$ cat src/rtl/uart_pkg.sv
// Shared types and helpers for the oversampled UART blocks.
package uart_pkg;

    typedef enum logic [1:0] {
        PAR_NONE,
        PAR_ODD,
        PAR_EVEN
    } parity_e;

    typedef enum logic [2:0] {
        IDLE,
        START,
        DATA,
        PARITY,
        STOP,
        BRK_WAIT
    } rx_state_e;

    // Rounded clock divider: clocks per oversample tick.
    function automatic int calc_div(input int clk_hz, input int baud, input int os);
        longint unsigned den;
        den = longint'(baud) * longint'(os);
        return int'((longint'(clk_hz) + den / 2) / den);
    endfunction

endpackage

$ cat src/rtl/uart_baud_tick.sv
// Oversample tick generator with per-bit sample index and mid/boundary strobes.
module uart_baud_tick #(
    parameter int DIV        = 27,
    parameter int OVERSAMPLE = 16,
    localparam int CW        = (DIV > 1) ? $clog2(DIV) : 1,
    localparam int SW        = $clog2(OVERSAMPLE)
) (
    input  logic          clk_i,
    input  logic          rst_i,
    input  logic          restart_i,
    input  logic          enable_i,
    output logic          tick_o,
    output logic [SW-1:0] sidx_o,
    output logic          mid_o,
    output logic          bound_o
);

    localparam logic [CW-1:0] CNT_LAST = CW'(DIV - 1);
    localparam logic [SW-1:0] S_LAST   = SW'(OVERSAMPLE - 1);
    localparam logic [SW-1:0] S_MID    = SW'(OVERSAMPLE / 2 + 1);

    logic [CW-1:0] cnt_q, cnt_d;
    logic [SW-1:0] s_q, s_d;

    assign tick_o  = enable_i && !restart_i && (cnt_q == CNT_LAST);
    assign sidx_o  = s_q;
    assign mid_o   = tick_o && (s_q == S_MID);
    assign bound_o = tick_o && (s_q == S_LAST);

    always_comb begin
        cnt_d = cnt_q;
        s_d   = s_q;
        if (restart_i || !enable_i) begin
            cnt_d = '0;
            s_d   = '0;
        end else if (tick_o) begin
            cnt_d = '0;
            s_d   = (s_q == S_LAST) ? '0 : s_q + 1'b1;
        end else begin
            cnt_d = cnt_q + 1'b1;
        end
    end

    always_ff @(posedge clk_i or posedge rst_i) begin
        if (rst_i) begin
            cnt_q <= '0;
            s_q   <= '0;
        end else begin
            cnt_q <= cnt_d;
            s_q   <= s_d;
        end
    end

endmodule

$ cat src/rtl/uart_rx_os.sv
// Oversampling UART receiver: majority-vote sampling, parity/framing/break
// detection, and a single-entry valid/ready output register with overrun flag.
module uart_rx_os import uart_pkg::*; #(
    parameter int      CLK_HZ      = 50_000_000,
    parameter int      BAUD        = 115200,
    parameter int      OVERSAMPLE  = 16,
    parameter int      DATA_BITS   = 8,
    parameter parity_e PARITY      = PAR_NONE,
    parameter int      STOP_BITS   = 1,
    parameter int      SYNC_STAGES = 2
) (
    input  logic                 aclk,
    input  logic                 areset,
    input  logic                 rx_serial,
    output logic [DATA_BITS-1:0] m_data,
    output logic                 m_valid,
    input  logic                 m_ready,
    output logic                 m_parity_err,
    output logic                 m_frame_err,
    output logic                 m_break,
    output logic                 overrun,
    output logic                 busy
);

    localparam int DIV = calc_div(CLK_HZ, BAUD, OVERSAMPLE);
    localparam int SW  = $clog2(OVERSAMPLE);
    localparam int BW  = $clog2(DATA_BITS);
    localparam logic [SW-1:0] S_V0      = SW'(OVERSAMPLE / 2 - 1);
    localparam logic [SW-1:0] S_V1      = SW'(OVERSAMPLE / 2);
    localparam logic [BW-1:0] BIT_LAST  = BW'(DATA_BITS - 1);
    localparam logic          STOP_LAST = 1'(STOP_BITS - 1);

    if (DIV < 2 || OVERSAMPLE < 8 || (OVERSAMPLE % 2) != 0 || DATA_BITS < 5 ||
        DATA_BITS > 9 || STOP_BITS < 1 || STOP_BITS > 2 || SYNC_STAGES < 2) begin : g_param_chk
        $error("uart_rx_os: unsupported parameter set (DIV=%0d)", DIV);
    end

    logic [SYNC_STAGES-1:0] sync_q;
    logic                   prev_q;
    logic                   line, fall;

    rx_state_e              state_q, state_d;
    logic [BW-1:0]          bit_cnt_q, bit_cnt_d;
    logic                   stop_cnt_q, stop_cnt_d;
    logic [DATA_BITS-1:0]   shift_q, shift_d;
    logic                   perr_q, perr_d, ferr_q, ferr_d;
    logic                   par_bit_q, par_bit_d, fs0_q, fs0_d;
    logic [1:0]             vote_q, vote_d;
    logic                   bit_val, par_exp, complete, brk, ferr_fin;

    logic [DATA_BITS-1:0]   m_data_q, m_data_d;
    logic                   m_valid_q, m_valid_d, m_perr_q, m_perr_d;
    logic                   m_ferr_q, m_ferr_d, m_brk_q, m_brk_d, overrun_q, overrun_d;

    logic                   tick, mid, bound;
    logic [SW-1:0]          sidx;

    assign line = sync_q[SYNC_STAGES-1];
    assign fall = prev_q && !line;

    uart_baud_tick #(
        .DIV        (DIV),
        .OVERSAMPLE (OVERSAMPLE)
    ) u_tick (
        .clk_i     (aclk),
        .rst_i     (areset),
        .restart_i (fall && (state_q == IDLE)),
        .enable_i  (state_q != IDLE),
        .tick_o    (tick),
        .sidx_o    (sidx),
        .mid_o     (mid),
        .bound_o   (bound)
    );

    // Third vote is the live line at the decision sample.
    assign bit_val = (vote_q[0] & vote_q[1]) | (vote_q[0] & line) | (vote_q[1] & line);
    assign par_exp = (PARITY == PAR_EVEN) ? ^shift_q : ~^shift_q;

    always_comb begin
        state_d    = state_q;
        bit_cnt_d  = bit_cnt_q;
        stop_cnt_d = stop_cnt_q;
        shift_d    = shift_q;
        perr_d     = perr_q;
        ferr_d     = ferr_q;
        par_bit_d  = par_bit_q;
        fs0_d      = fs0_q;
        vote_d     = vote_q;
        complete   = 1'b0;
        brk        = 1'b0;
        ferr_fin   = ferr_q | !bit_val;
        if (tick && sidx == S_V0) vote_d[0] = line;
        if (tick && sidx == S_V1) vote_d[1] = line;
        case (state_q)
            IDLE: begin
                if (fall) begin
                    state_d    = START;
                    bit_cnt_d  = '0;
                    stop_cnt_d = 1'b0;
                    perr_d     = 1'b0;
                    ferr_d     = 1'b0;
                    par_bit_d  = 1'b0;
                    fs0_d      = 1'b0;
                end
            end
            START: begin
                if (mid && bit_val) state_d = IDLE;
                else if (bound)     state_d = DATA;
            end
            DATA: begin
                if (mid) shift_d = {bit_val, shift_q[DATA_BITS-1:1]};
                if (bound) begin
                    if (bit_cnt_q == BIT_LAST) begin
                        bit_cnt_d = '0;
                        state_d   = (PARITY == PAR_NONE) ? STOP : uart_pkg::PARITY;
                    end else begin
                        bit_cnt_d = bit_cnt_q + 1'b1;
                    end
                end
            end
            uart_pkg::PARITY: begin
                if (mid) begin
                    par_bit_d = bit_val;
                    perr_d    = (bit_val != par_exp);
                end
                if (bound) state_d = STOP;
            end
            STOP: begin
                if (mid) begin
                    if (!bit_val)         ferr_d = 1'b1;
                    if (stop_cnt_q == 1'b0) fs0_d = !bit_val;
                    if (stop_cnt_q == STOP_LAST) begin
                        // Leave at mid-stop so a slightly early next start is caught.
                        complete = 1'b1;
                        brk      = (shift_q == '0) && !par_bit_q &&
                                   ((stop_cnt_q == 1'b0) ? !bit_val : fs0_q);
                        state_d  = brk ? BRK_WAIT : IDLE;
                    end
                end else if (bound) begin
                    stop_cnt_d = stop_cnt_q + 1'b1;
                end
            end
            BRK_WAIT: begin
                if (line) state_d = IDLE;
            end
            default: state_d = IDLE;
        endcase
    end

    always_comb begin
        m_data_d  = m_data_q;
        m_valid_d = m_valid_q;
        m_perr_d  = m_perr_q;
        m_ferr_d  = m_ferr_q;
        m_brk_d   = m_brk_q;
        overrun_d = 1'b0;
        if (m_valid_q && m_ready) m_valid_d = 1'b0;
        if (complete) begin
            if (m_valid_q && !m_ready) begin
                overrun_d = 1'b1;
            end else begin
                m_valid_d = 1'b1;
                m_data_d  = shift_q;
                m_perr_d  = perr_q;
                m_ferr_d  = ferr_fin;
                m_brk_d   = brk;
            end
        end
    end

    always_ff @(posedge aclk or posedge areset) begin
        if (areset) begin
            sync_q     <= '1;
            prev_q     <= 1'b1;
            state_q    <= IDLE;
            bit_cnt_q  <= '0;
            stop_cnt_q <= 1'b0;
            shift_q    <= '0;
            perr_q     <= 1'b0;
            ferr_q     <= 1'b0;
            par_bit_q  <= 1'b0;
            fs0_q      <= 1'b0;
            vote_q     <= '0;
            m_data_q   <= '0;
            m_valid_q  <= 1'b0;
            m_perr_q   <= 1'b0;
            m_ferr_q   <= 1'b0;
            m_brk_q    <= 1'b0;
            overrun_q  <= 1'b0;
        end else begin
            sync_q     <= {sync_q[SYNC_STAGES-2:0], rx_serial};
            prev_q     <= line;
            state_q    <= state_d;
            bit_cnt_q  <= bit_cnt_d;
            stop_cnt_q <= stop_cnt_d;
            shift_q    <= shift_d;
            perr_q     <= perr_d;
            ferr_q     <= ferr_d;
            par_bit_q  <= par_bit_d;
            fs0_q      <= fs0_d;
            vote_q     <= vote_d;
            m_data_q   <= m_data_d;
            m_valid_q  <= m_valid_d;
            m_perr_q   <= m_perr_d;
            m_ferr_q   <= m_ferr_d;
            m_brk_q    <= m_brk_d;
            overrun_q  <= overrun_d;
        end
    end

    assign m_data       = m_data_q;
    assign m_valid      = m_valid_q;
    assign m_parity_err = m_perr_q;
    assign m_frame_err  = m_ferr_q;
    assign m_break      = m_brk_q;
    assign overrun      = overrun_q;
    assign busy         = (state_q != IDLE);

endmodule

$ cat config.mk
export PLATFORM = asap7
export DESIGN_NAME = uart_rx_os
export DESIGN_NICKNAME = d
export VERILOG_FILES = /design/src/rtl/uart_pkg.sv /design/src/rtl/uart_baud_tick.sv /design/src/rtl/uart_rx_os.sv
export SDC_FILE = /design/constraint.sdc
export NUM_CORES = 1
export LEC_CHECK = 0
export ABC_AREA = 1
export ABC_CLOCK_PERIOD_IN_PS = 280
export BUFFER_PORTS_ARGS = -buffer_cell BUFx2_ASAP7_75t_R
export CELL_PAD_IN_SITES_DETAIL_PLACEMENT = 1
export CELL_PAD_IN_SITES_GLOBAL_PLACEMENT = 1
export CORE_MARGIN = 0.75
export CORE_UTILIZATION = 45
export CORNER = TC
export CTS_CLUSTER_SIZE = 30
export DETAILED_ROUTE_END_ITERATION = 12
export GPL_TIMING_DRIVEN = 0
export MAX_ROUTING_LAYER = M5
export PLACE_DENSITY_LB_ADDON = 0.2
export SLEW_MARGIN = 15
export SYNTH_ARGS = -nofsm -noshare
export SYNTH_HDL_FRONTEND = slang
export SYNTH_SLANG_ARGS = --single-unit
$ cat constraint.sdc
# times in ps, capacitances in fF
create_clock -name aclk -period 280 [get_ports aclk]
set_input_delay 56 -clock aclk [delete_from_list [all_inputs] [get_ports aclk]]
set_output_delay 56 -clock aclk [all_outputs]
set_load 1 [all_outputs]
* After elaboration in Yosys (flattened, before gate mapping)
Cells that the tools add are included.
Storage, ports and cells: flip-flop bits (word level) 46, input bits 4, word-level logic and storage cells 136
Cells by class: add/sub/neg operators 4, equal/unequal tests 24, multiplexer cells 45, bitwise operators 7, reduce and logical (&&, ||, !) cells 36
Operators with widths (count):
- 2-to-1 mux 3 bit | 13
- != test 2 bit (second input constant) | 11
- 2-to-1 mux 1 bit | 20
- case mux 3 bit (6 select lines) | 1
- logical AND 1 bit | 13
- equality test 4 bit (second input constant) | 3
- 2-to-1 mux 4 bit | 3
- 2-to-1 mux 5 bit | 2
- case mux 1 bit (2 select lines) | 5
- equality test 3 bit (second input constant) | 3
- AND reduction 3 bit | 3
- logical NOT 8 bit | 1
- AND reduction 4 bit | 2
- AND reduction 8 bit | 1
- nonzero test 2 bit | 4
- XNOR reduction 8 bit | 1
- equality test 3 x 2 -> 1 bit (second input constant) | 2
- logical NOT 1 bit | 6
- case mux 3 bit (2 select lines) | 1
- adder 5 x 1 -> 5 bit (second input constant) | 1
- equality test 5 bit (second input constant) | 1
- adder 4 x 1 -> 4 bit (second input constant) | 1
- equality test 4 x 3 -> 1 bit (second input constant) | 1
- AND reduction 2 bit | 2
- 11 further kinds | 15

* Depth between registers and ports, before layout
Gate-level depths: netlist of run 1.
depth after elaboration 10, gate-level depth with buffers 9, mapped depth without buffers 9

* Hierarchy
Synthesis of run 1 repeated with hierarchy kept, for this count alone.
Unflattened totals: cells, all modules 304, area, all modules 41.174 um2
By module, submodules not included:
- uart_rx_os | instances 1, cells an instance 229, area each 31.245 um2, seq. area each 14.026 um2
- uart_baud_tick | instances 1, cells an instance 75, area each 9.929 um2, seq. area each 3.412 um2

* Worst setup path after synthesis of run 1
No wires, ideal clock.
path type reg-to-reg, start register u_tick.cnt_q[0], end register m_brk_q (netlist: m_break), setup time 24.4 ps, data arrival time 274.8 ps, data required time 255.6 ps, path slack -19.2 ps, cell stages (with the launch flop) 10, buffers on the path 1, period minus slack after synthesis 299.2 ps, cells stage by stage DFFASRHQNx1 > INVx1 > NOR3x1 > NAND3x2 > NOR2x2 > AND2x4 > NAND2x2 > BUFx3 > NAND2x1 > OAI21x1
On the way: word-level cells in the longest chain between the ends 6
Ends and longest elaborated chain:
- start, declared | RTL line uart_baud_tick.sv:22 | logic [CW-1:0] cnt_q, cnt_d;
- start signal, assigned | RTL line uart_baud_tick.sv:49 | cnt_q <= cnt_d;
- equality test 5 bit (*) | RTL line uart_baud_tick.sv:25 | assign tick_o = enable_i && !restart_i && (cnt_q == CNT_LAST);
- logical AND 1 bit (*) | RTL line uart_baud_tick.sv:25
- logical AND 1 bit (*) | RTL line uart_baud_tick.sv:27 | assign mid_o = tick_o && (s_q == S_MID);
- 2-to-1 mux 1 bit | RTL line uart_rx_os.sv:129 | if (mid) begin
- 2-to-1 mux 1 bit | RTL line uart_rx_os.sv:94 | case (state_q)
- AND reduction 2 bit (no line)
- end signal, assigned | RTL line uart_rx_os.sv:206 | m_brk_q <= m_brk_d;
- end, declared | RTL line uart_rx_os.sv:53 | logic m_ferr_q, m_ferr_d, m_brk_q, m_brk_d, overrun_q, overrun_d;
Every way passes the cells marked *; elsewhere a longest branch is shown, timed or not. A chain may end at the register's enable or synchronous reset.

* Worst setup path in the final report of run 1
start register state_q[2], end register bit_cnt_q[1]
On the way: word-level cells in the longest chain between the ends 8
Ends and longest elaborated chain:
- start, declared | RTL line uart_rx_os.sv:42 | rx_state_e state_q, state_d;
- start signal, assigned | RTL line uart_rx_os.sv:193 | state_q <= state_d;
- logical NOT 3 bit | RTL line uart_rx_os.sv:67, uart_rx_os.sv:94
- logical AND 1 bit | RTL line uart_rx_os.sv:67 | .restart_i (fall && (state_q == IDLE)),
- logical NOT 1 bit | RTL line uart_baud_tick.sv:25
- logical AND 1 bit (2 in series) | RTL line uart_baud_tick.sv:25
- logical AND 1 bit | RTL line uart_baud_tick.sv:28 | assign bound_o = tick_o && (s_q == S_LAST);
- != test 2 bit (no line)
- AND reduction 3 bit (no line)
- end signal, assigned | RTL line uart_rx_os.sv:194 | bit_cnt_q <= bit_cnt_d;
- end, declared | RTL line uart_rx_os.sv:43 | logic [BW-1:0] bit_cnt_q, bit_cnt_d;
Parallel ways exist; a longest one is shown, timed or not.

==> flow_summary.toml, run 1 <==
[critical_path]
cp_data_required_time_ps = 321
path_cells = "BUFx6f > NAND3x2 > BUFx3 > NOR2x1 > INVx1 > AND3x1 > AND2x4 > INVx2 > OA21x2 > NOR2x1"
cpMaxStageDelayCell = "DFFASRHQNx1"
crit_path_frequent_cell = "NOR2x1"
r2r-end = "bit_cnt_q[1]"
worstReg2RegStart = "state_q[2]"
startpoint = "state_q[2]"
worstPathArrival_ps = 323
critical_path_buf_inv_count = 4
critPathKind = "reg2reg"
crit_family = "simple AND/OR/NAND/NOR gates"
cp.depth = 10
cp_slowest_stage_delay_ps = 74
worstSetupEndpointType = "flip-flop"
cp_max_fo = 4
timing.critical_path.to = "bit_cnt_q[1]"
r2r_cells = 10
critPathLaunchType = "flip-flop"
r2r_setup_slack_ps = -1

[global_routing]
gr-usage-m4_pct = 1.59
grt_max_degree = 18
grt_overflow_total = 0
track_usage_pct = 10.6
grtUsagem2_pct = 17.6
grt_pass1_wl_um = 1180
busiest_layer = "M3"
grt_pass1_vias = 2472
grt.m3_usage_pct = 18.3

[placed_design]
io_buffers = 17
dp_slack_ps = -37.8
dp.cells = 394
place.gp.congestion = 0.600
placed_area_um2 = 43.5
dp_hpwl_um = 520

[die]
dieWidth_um = 10.7
die-height_um = 10.7
pin_count = 18
dieArea_um2 = 114
initial_core_util_pct = 46.4
rows = 33
core_region_area_um2 = 81.3

[sta]
finalHoldViolations = 0
skew_ps = 7.89
period_minus_slack_ps = 281
setup_viol_count_final = 1
layout_setup_ws_ps = -1.33
tightest_slew_ps = 80.1
report.final.slew_viol_count = 0
clock.fmax_mhz = 3550
rsz0062_at_grt = "yes"
min_period_over_period_pct = 100
max-slew-margin-rel_pct = 75.0

[min_path]
holdCritPathClass = "in2async"

[synth]
postSynthCellCount = 264
syn_avg_cell_area_um2 = 0.143
yosysWarnings = 1
yosysTopAreaCellShare_pct = 46.2
synthDistinctLibCells = 32
yosys_register_bits = 46
ys_async_sr_fraction_pct = 100
yosysSeqAreaShare_pct = 46.2
synth_area_leaders = "DFFASRHQNx1 46%, NOR2x1 8.1%, NAND2x1 6.3%, INVx1 5.7%, AO21x1 4.2%"
ys.flop_type = "DFFASRHQNx1"
yosysTopAreaCell = "DFFASRHQNx1"
synth_area_um2 = 37.8

[outcome]
outcome = "finished with violations"
violations = "setup timing"

[job]
cap_violations = 0

[drt]
drt_iter0_drc = 29
vias = 2528
via_per_inst = 5.77
wl_per_cell_um = 1.65
postRouteAntennaNets = 0
drc_errors = 0
drt_first_pass_iters = 2
routed_wirelength_um = 722

[pwr]
power_mw = 0.653
ir_drop_uv = 4080
powerDensity_mw_per_mm2 = 13500
p_leak_nw = 38.8

[cts]
cts_buffers = 5
tritoncts = "done"
cts.sinks = 46
cts_max_path_buffers = 2
cts.clk_slew.worst_paths_ps = 48
ctsHtreeMaxLevel = 2
cts_root_buf = "BUFx2"
insertion_delay_ps = 59

[layout]
mostFrequentLayoutCells = "46 x DFFASRHQNx1, 46 x TIEHIx1, 38 x INVx1, 35 x NOR2x1, 30 x BUFx3"
layoutNonFillerInstCount = 438
nNetsFinal = 375
insertedDiodeCount = 0
stdcell_area_um2 = 48.3
final_util_pct = 59.4
synthToLayoutAreaGrowth_pct = 27.8
drive_above_1_share_pct = 32.5
worst min-delay path by stage:
| stage | depth (start not counted) | startpoint | slack, ps | endpoint |
|---|---|---|---|---|
| floorplan | 0 | rx_serial | 46 | sync_q[0] |
| global placement | 1 | sync_q[0] | 47 | sync_q[1] |
| detailed placement | 1 | sync_q[0] | 48 | sync_q[1] |
| CTS | 2 | areset | 5 | shift_q[2] |
| global route | 2 | areset | 2 | shift_q[2] |
| finish | 2 | areset | 4 | shift_q[2] |
sequential cells by signal, summed over array words and instances (netlist names):
register / count
bit_cnt_q: 3
m_data: 8
u_tick.sidx_o: 4
overrun: 1
ferr_q: 1
m_valid: 1
stop_cnt_q: 1
shift_q: 8
par_bit_q: 1
sync_q: 2
m_frame_err: 1
prev_q: 1
u_tick.cnt_q: 5
fs0_q: 1
perr_q: 1
vote_q: 2
m_parity_err: 1
state_q: 3
m_break: 1
metal layers:
layer  wire length, um  share of wire (%)  up-vias
M7                   0                  0        -
M6                   0                  0        0
M5                   9                1.2        0
M4                  33                4.6       10
M3                 402                 56       84
M2                 276                 38     1440
M1                   -                  -      994
synthesized netlist by cell type, types with 2 or more instances:
library cell / count
AND3x1: 7
NOR2x1: 35
NAND2x1: 27
NOR3x1: 2
AND4x1: 2
AND2x2: 7
NAND3x1: 7
DFFASRHQNx1: 46
XOR2x2: 7
AOI21x1: 4
AOI211x1: 2
BUFx6f: 2
OAI21x1: 13
AO21x2: 8
BUFx3: 2
INVx1: 49
AO21x1: 18
NAND3x2: 2
OAI22x1: 4
OA21x2: 8
logic make-up (layout without fill, tap and decap cells):
logic type / count (synthesis) / in the layout / share of synthesized area (%)
buffers and inverters: 55 / 118 / 7.80
AOI/OAI and AO/OA: 59 / 59 / 16.9
adders and majority gates: 1 / 1 / 0.347
xor gates and xnor gates: 8 / 8 / 3.40
DFF: 46 / 46 / 46.2
other: 1 / 46 / 0.116
and+or+nand+nor: 94 / 94 / 25.2
repair_timing:
item / in CTS / in global routing
gates resized for setup: 8 / 10
pin swaps: 7 / 13
setup buffers: 19 / 15
cloned: 0 / 1
endpoints found under the setup margin: 31 / 16
endpoints found under the hold margin: 1 / 0
hold buffers: 1 / 0
power breakdown:
group	internal (mW)	total (mW)	leakage, nW	switching [mW]
clock	0.0375	0.105	0.878	0.0680
sequential	0.153	0.170	6.80	0.0169
combinational	0.171	0.377	31.1	0.207
metrics by stage:
| stage | TNS, ps | hold WS, ps |
|---|---|---|
| finish | -1.33 | 4.49 |
| global route | -89.3 | 2.12 |
| CTS | -2.60 | 4.76 |
| detailed placement | -559 | 48.1 |
| global placement | -548 | 47.2 |
| floorplan | -139 | 45.6 |
area by class of cell:
cell class / instances / area [um^2]
fillers: 592 / 33.1
multi-input cells: 162 / 17.8
flip-flops and latches: 46 / 17.4
repair buffers: 55 / 5.15
inverters: 49 / 2.30
tie cells: 46 / 2.01
well taps: 66 / 1.92
plain buffers: 6 / 0.919
clock buffers: 6 / 0.569
clock inverters: 2 / 0.190
(Power assumes the default switching activity.)
==> run 2, diff against run 1 <==
--- a/config.mk
+++ b/config.mk
@@ -18,6 +18,7 @@
 export GPL_TIMING_DRIVEN = 0
 export MAX_ROUTING_LAYER = M5
 export PLACE_DENSITY_LB_ADDON = 0.2
+export REMOVE_ABC_BUFFERS = 1
 export SLEW_MARGIN = 15
 export SYNTH_ARGS = -nofsm -noshare
 export SYNTH_HDL_FRONTEND = slang
==> flow_summary.toml, run 2 (synthesis results as in run 1) <==
[layout]
final_util_pct = 57.0
synthToLayoutAreaGrowth_pct = 22.7
drive_above_1_share_pct = 28.8
insertedDiodeCount = 0
mostFrequentLayoutCells = "46 x DFFASRHQNx1, 46 x TIEHIx1, 40 x INVx1, 35 x NOR2x1, 26 x NAND2x1"
nNetsFinal = 361
nFillCells = 589
stdcell_area_um2 = 46.3

[sta]
rsz0062_at_grt = "yes"
tightest_slew_ps = 102
max-slew-margin-rel_pct = 68.1
skew_ps = 7.34
report.final.slew_viol_count = 0
finalHoldViolations = 0
min_period_over_period_pct = 99.0
layout_setup_ws_ps = 2.68
setup_viol_count_final = 0
period_minus_slack_ps = 277
clock.fmax_mhz = 3610

[global_routing]
grt_pass1_vias = 2387
grt_max_degree = 27
grt_overflow_total = 0
grt_pass1_wl_um = 1150
track_usage_pct = 10.4

[critical_path]
worstPathArrival_ps = 335
path_cells = "BUFx3 > INVx4 > NAND3x2 > NOR2x1 > AND2x4 > NAND2x2 > NOR2x1 > AO21x2"
cpMaxStageDelayCell = "DFFASRHQNx1"
startpoint = "state_q[2]"
worstSetupEndpointType = "flip-flop"
critPathLaunchType = "flip-flop"
crit_path_frequent_cell = "NOR2x1"
cp_max_fo = 6
critPathKind = "reg2reg"
worstReg2RegStart = "state_q[2]"
cp_slowest_stage_delay_ps = 83
cp_data_required_time_ps = 337

[placed_design]
dp_hpwl_um = 474
place.gp.congestion = 0.632
dp_slack_ps = -66.2
placed_area_um2 = 42.4
io_buffers = 17

[job]
cap_violations = 0

[drt]
drt_iter0_drc = 33
drt_first_pass_iters = 2
postRouteAntennaNets = 0
vias = 2517
via_per_inst = 5.94
drc_errors = 0
routed_wirelength_um = 707
wl_per_cell_um = 1.67

[cts]
cts_root_buf = "BUFx2"
tritoncts = "done"
cts.sinks = 46
cts.clk_slew.worst_paths_ps = 48
ctsHtreeMaxLevel = 2
insertion_delay_ps = 59
cts_buffers = 5
cts_max_path_buffers = 2

[die]
dieArea_um2 = 114
die-height_um = 10.7
initial_core_util_pct = 46.4
dieWidth_um = 10.7
pin_count = 18
rows = 33
core_region_area_um2 = 81.3

[min_path]
worstHoldStart = "rx_serial"
holdCritPathClass = "in2reg"

[pwr]
powerDensity_mw_per_mm2 = 13200
ir_drop_uv = 3780
p_leak_nw = 34.5

[outcome]
outcome = "finished clean"
[run 2: changes by cell type in the layout (fill, tap and decap cells not counted), moves of 2 or more]
cell / before / now
AND2x2: 5 / 7
NAND2x1: 24 / 26
BUFx6f: 10 / 2
INVx2: 11 / 8
BUFx3: 30 / 23
AND2x4: 3 / 1
INVx1: 38 / 40
BUFx10: 3 / 1
[run 2: metrics by stage]
stage | total power [mW] | hold WS (ps) | std cells | TNS (ps)
after floorplan | 0.403 | 45.6 | 303 | -507
after global placement | 0.430 | 46.9 | 386 | -1266
after detailed placement | 0.436 | 48.1 | 387 | -1316
after CTS | 0.576 | 4.68 | 414 | 0
after global routing | 0.638 | 2.24 | 424 | -78.2
final | 0.611 | 6.06 | 424 | 0
[run 2: power by group]
part | switching [mW] | internal [mW]
registers | 0.0184 | 0.153
logic | 0.194 | 0.138
clock network | 0.0696 | 0.0375
[run 2: worst paths after layout]
check / cells past startpoint / slack [ps] / to
max: 8 / 3 / m_data[2]
min: 2 / 6 / sync_q[0]
max reg2reg: 8 / 3 / m_data[2]
min reg2reg: 1 / 45 / sync_q[1]
max in group asynchronous: 3 / 185 / sync_q[1]
min in group asynchronous: 2 / 10 / m_data[4]
[run 2: what timing repair did]
item / in CTS / in global routing
setup buffers: 15 / 10
pin swaps: 6 / 13
hold buffers: 1 / 0
cloned: 3 / 0
gates resized for setup: 10 / 5
endpoints found under the hold margin: 1 / 0
endpoints found under the setup margin: 35 / 15
[run 2: area by class of cell]
cell class	instances	area [um^2]	area share (%)
multi-input combinational	165	18.0	38.8
clock buffer	6	0.569	1.23
timing repair buffer	44	3.94	8.50
clock inverter	2	0.190	0.409
inverter	49	2.30	4.97
sequential	46	17.4	37.6
tie	46	2.01	4.34
tap	66	1.92	4.15
[run 2: critical path, delay by kind of cell (launching register included)]
kind | cells | cell delay (ps)
DFF | 1 | 83
AOI/OAI and AO/OA | 1 | 28
and+or+nand+nor | 5 | 119
buffers and inverters | 2 | 42
[run 2: layer usage]
layer,GRT usage [%],wire (um)
M2,18.7,296
M3,16.6,360
M4,1.70,32
M6,-,0
M5,1.88,17
M7,-,0
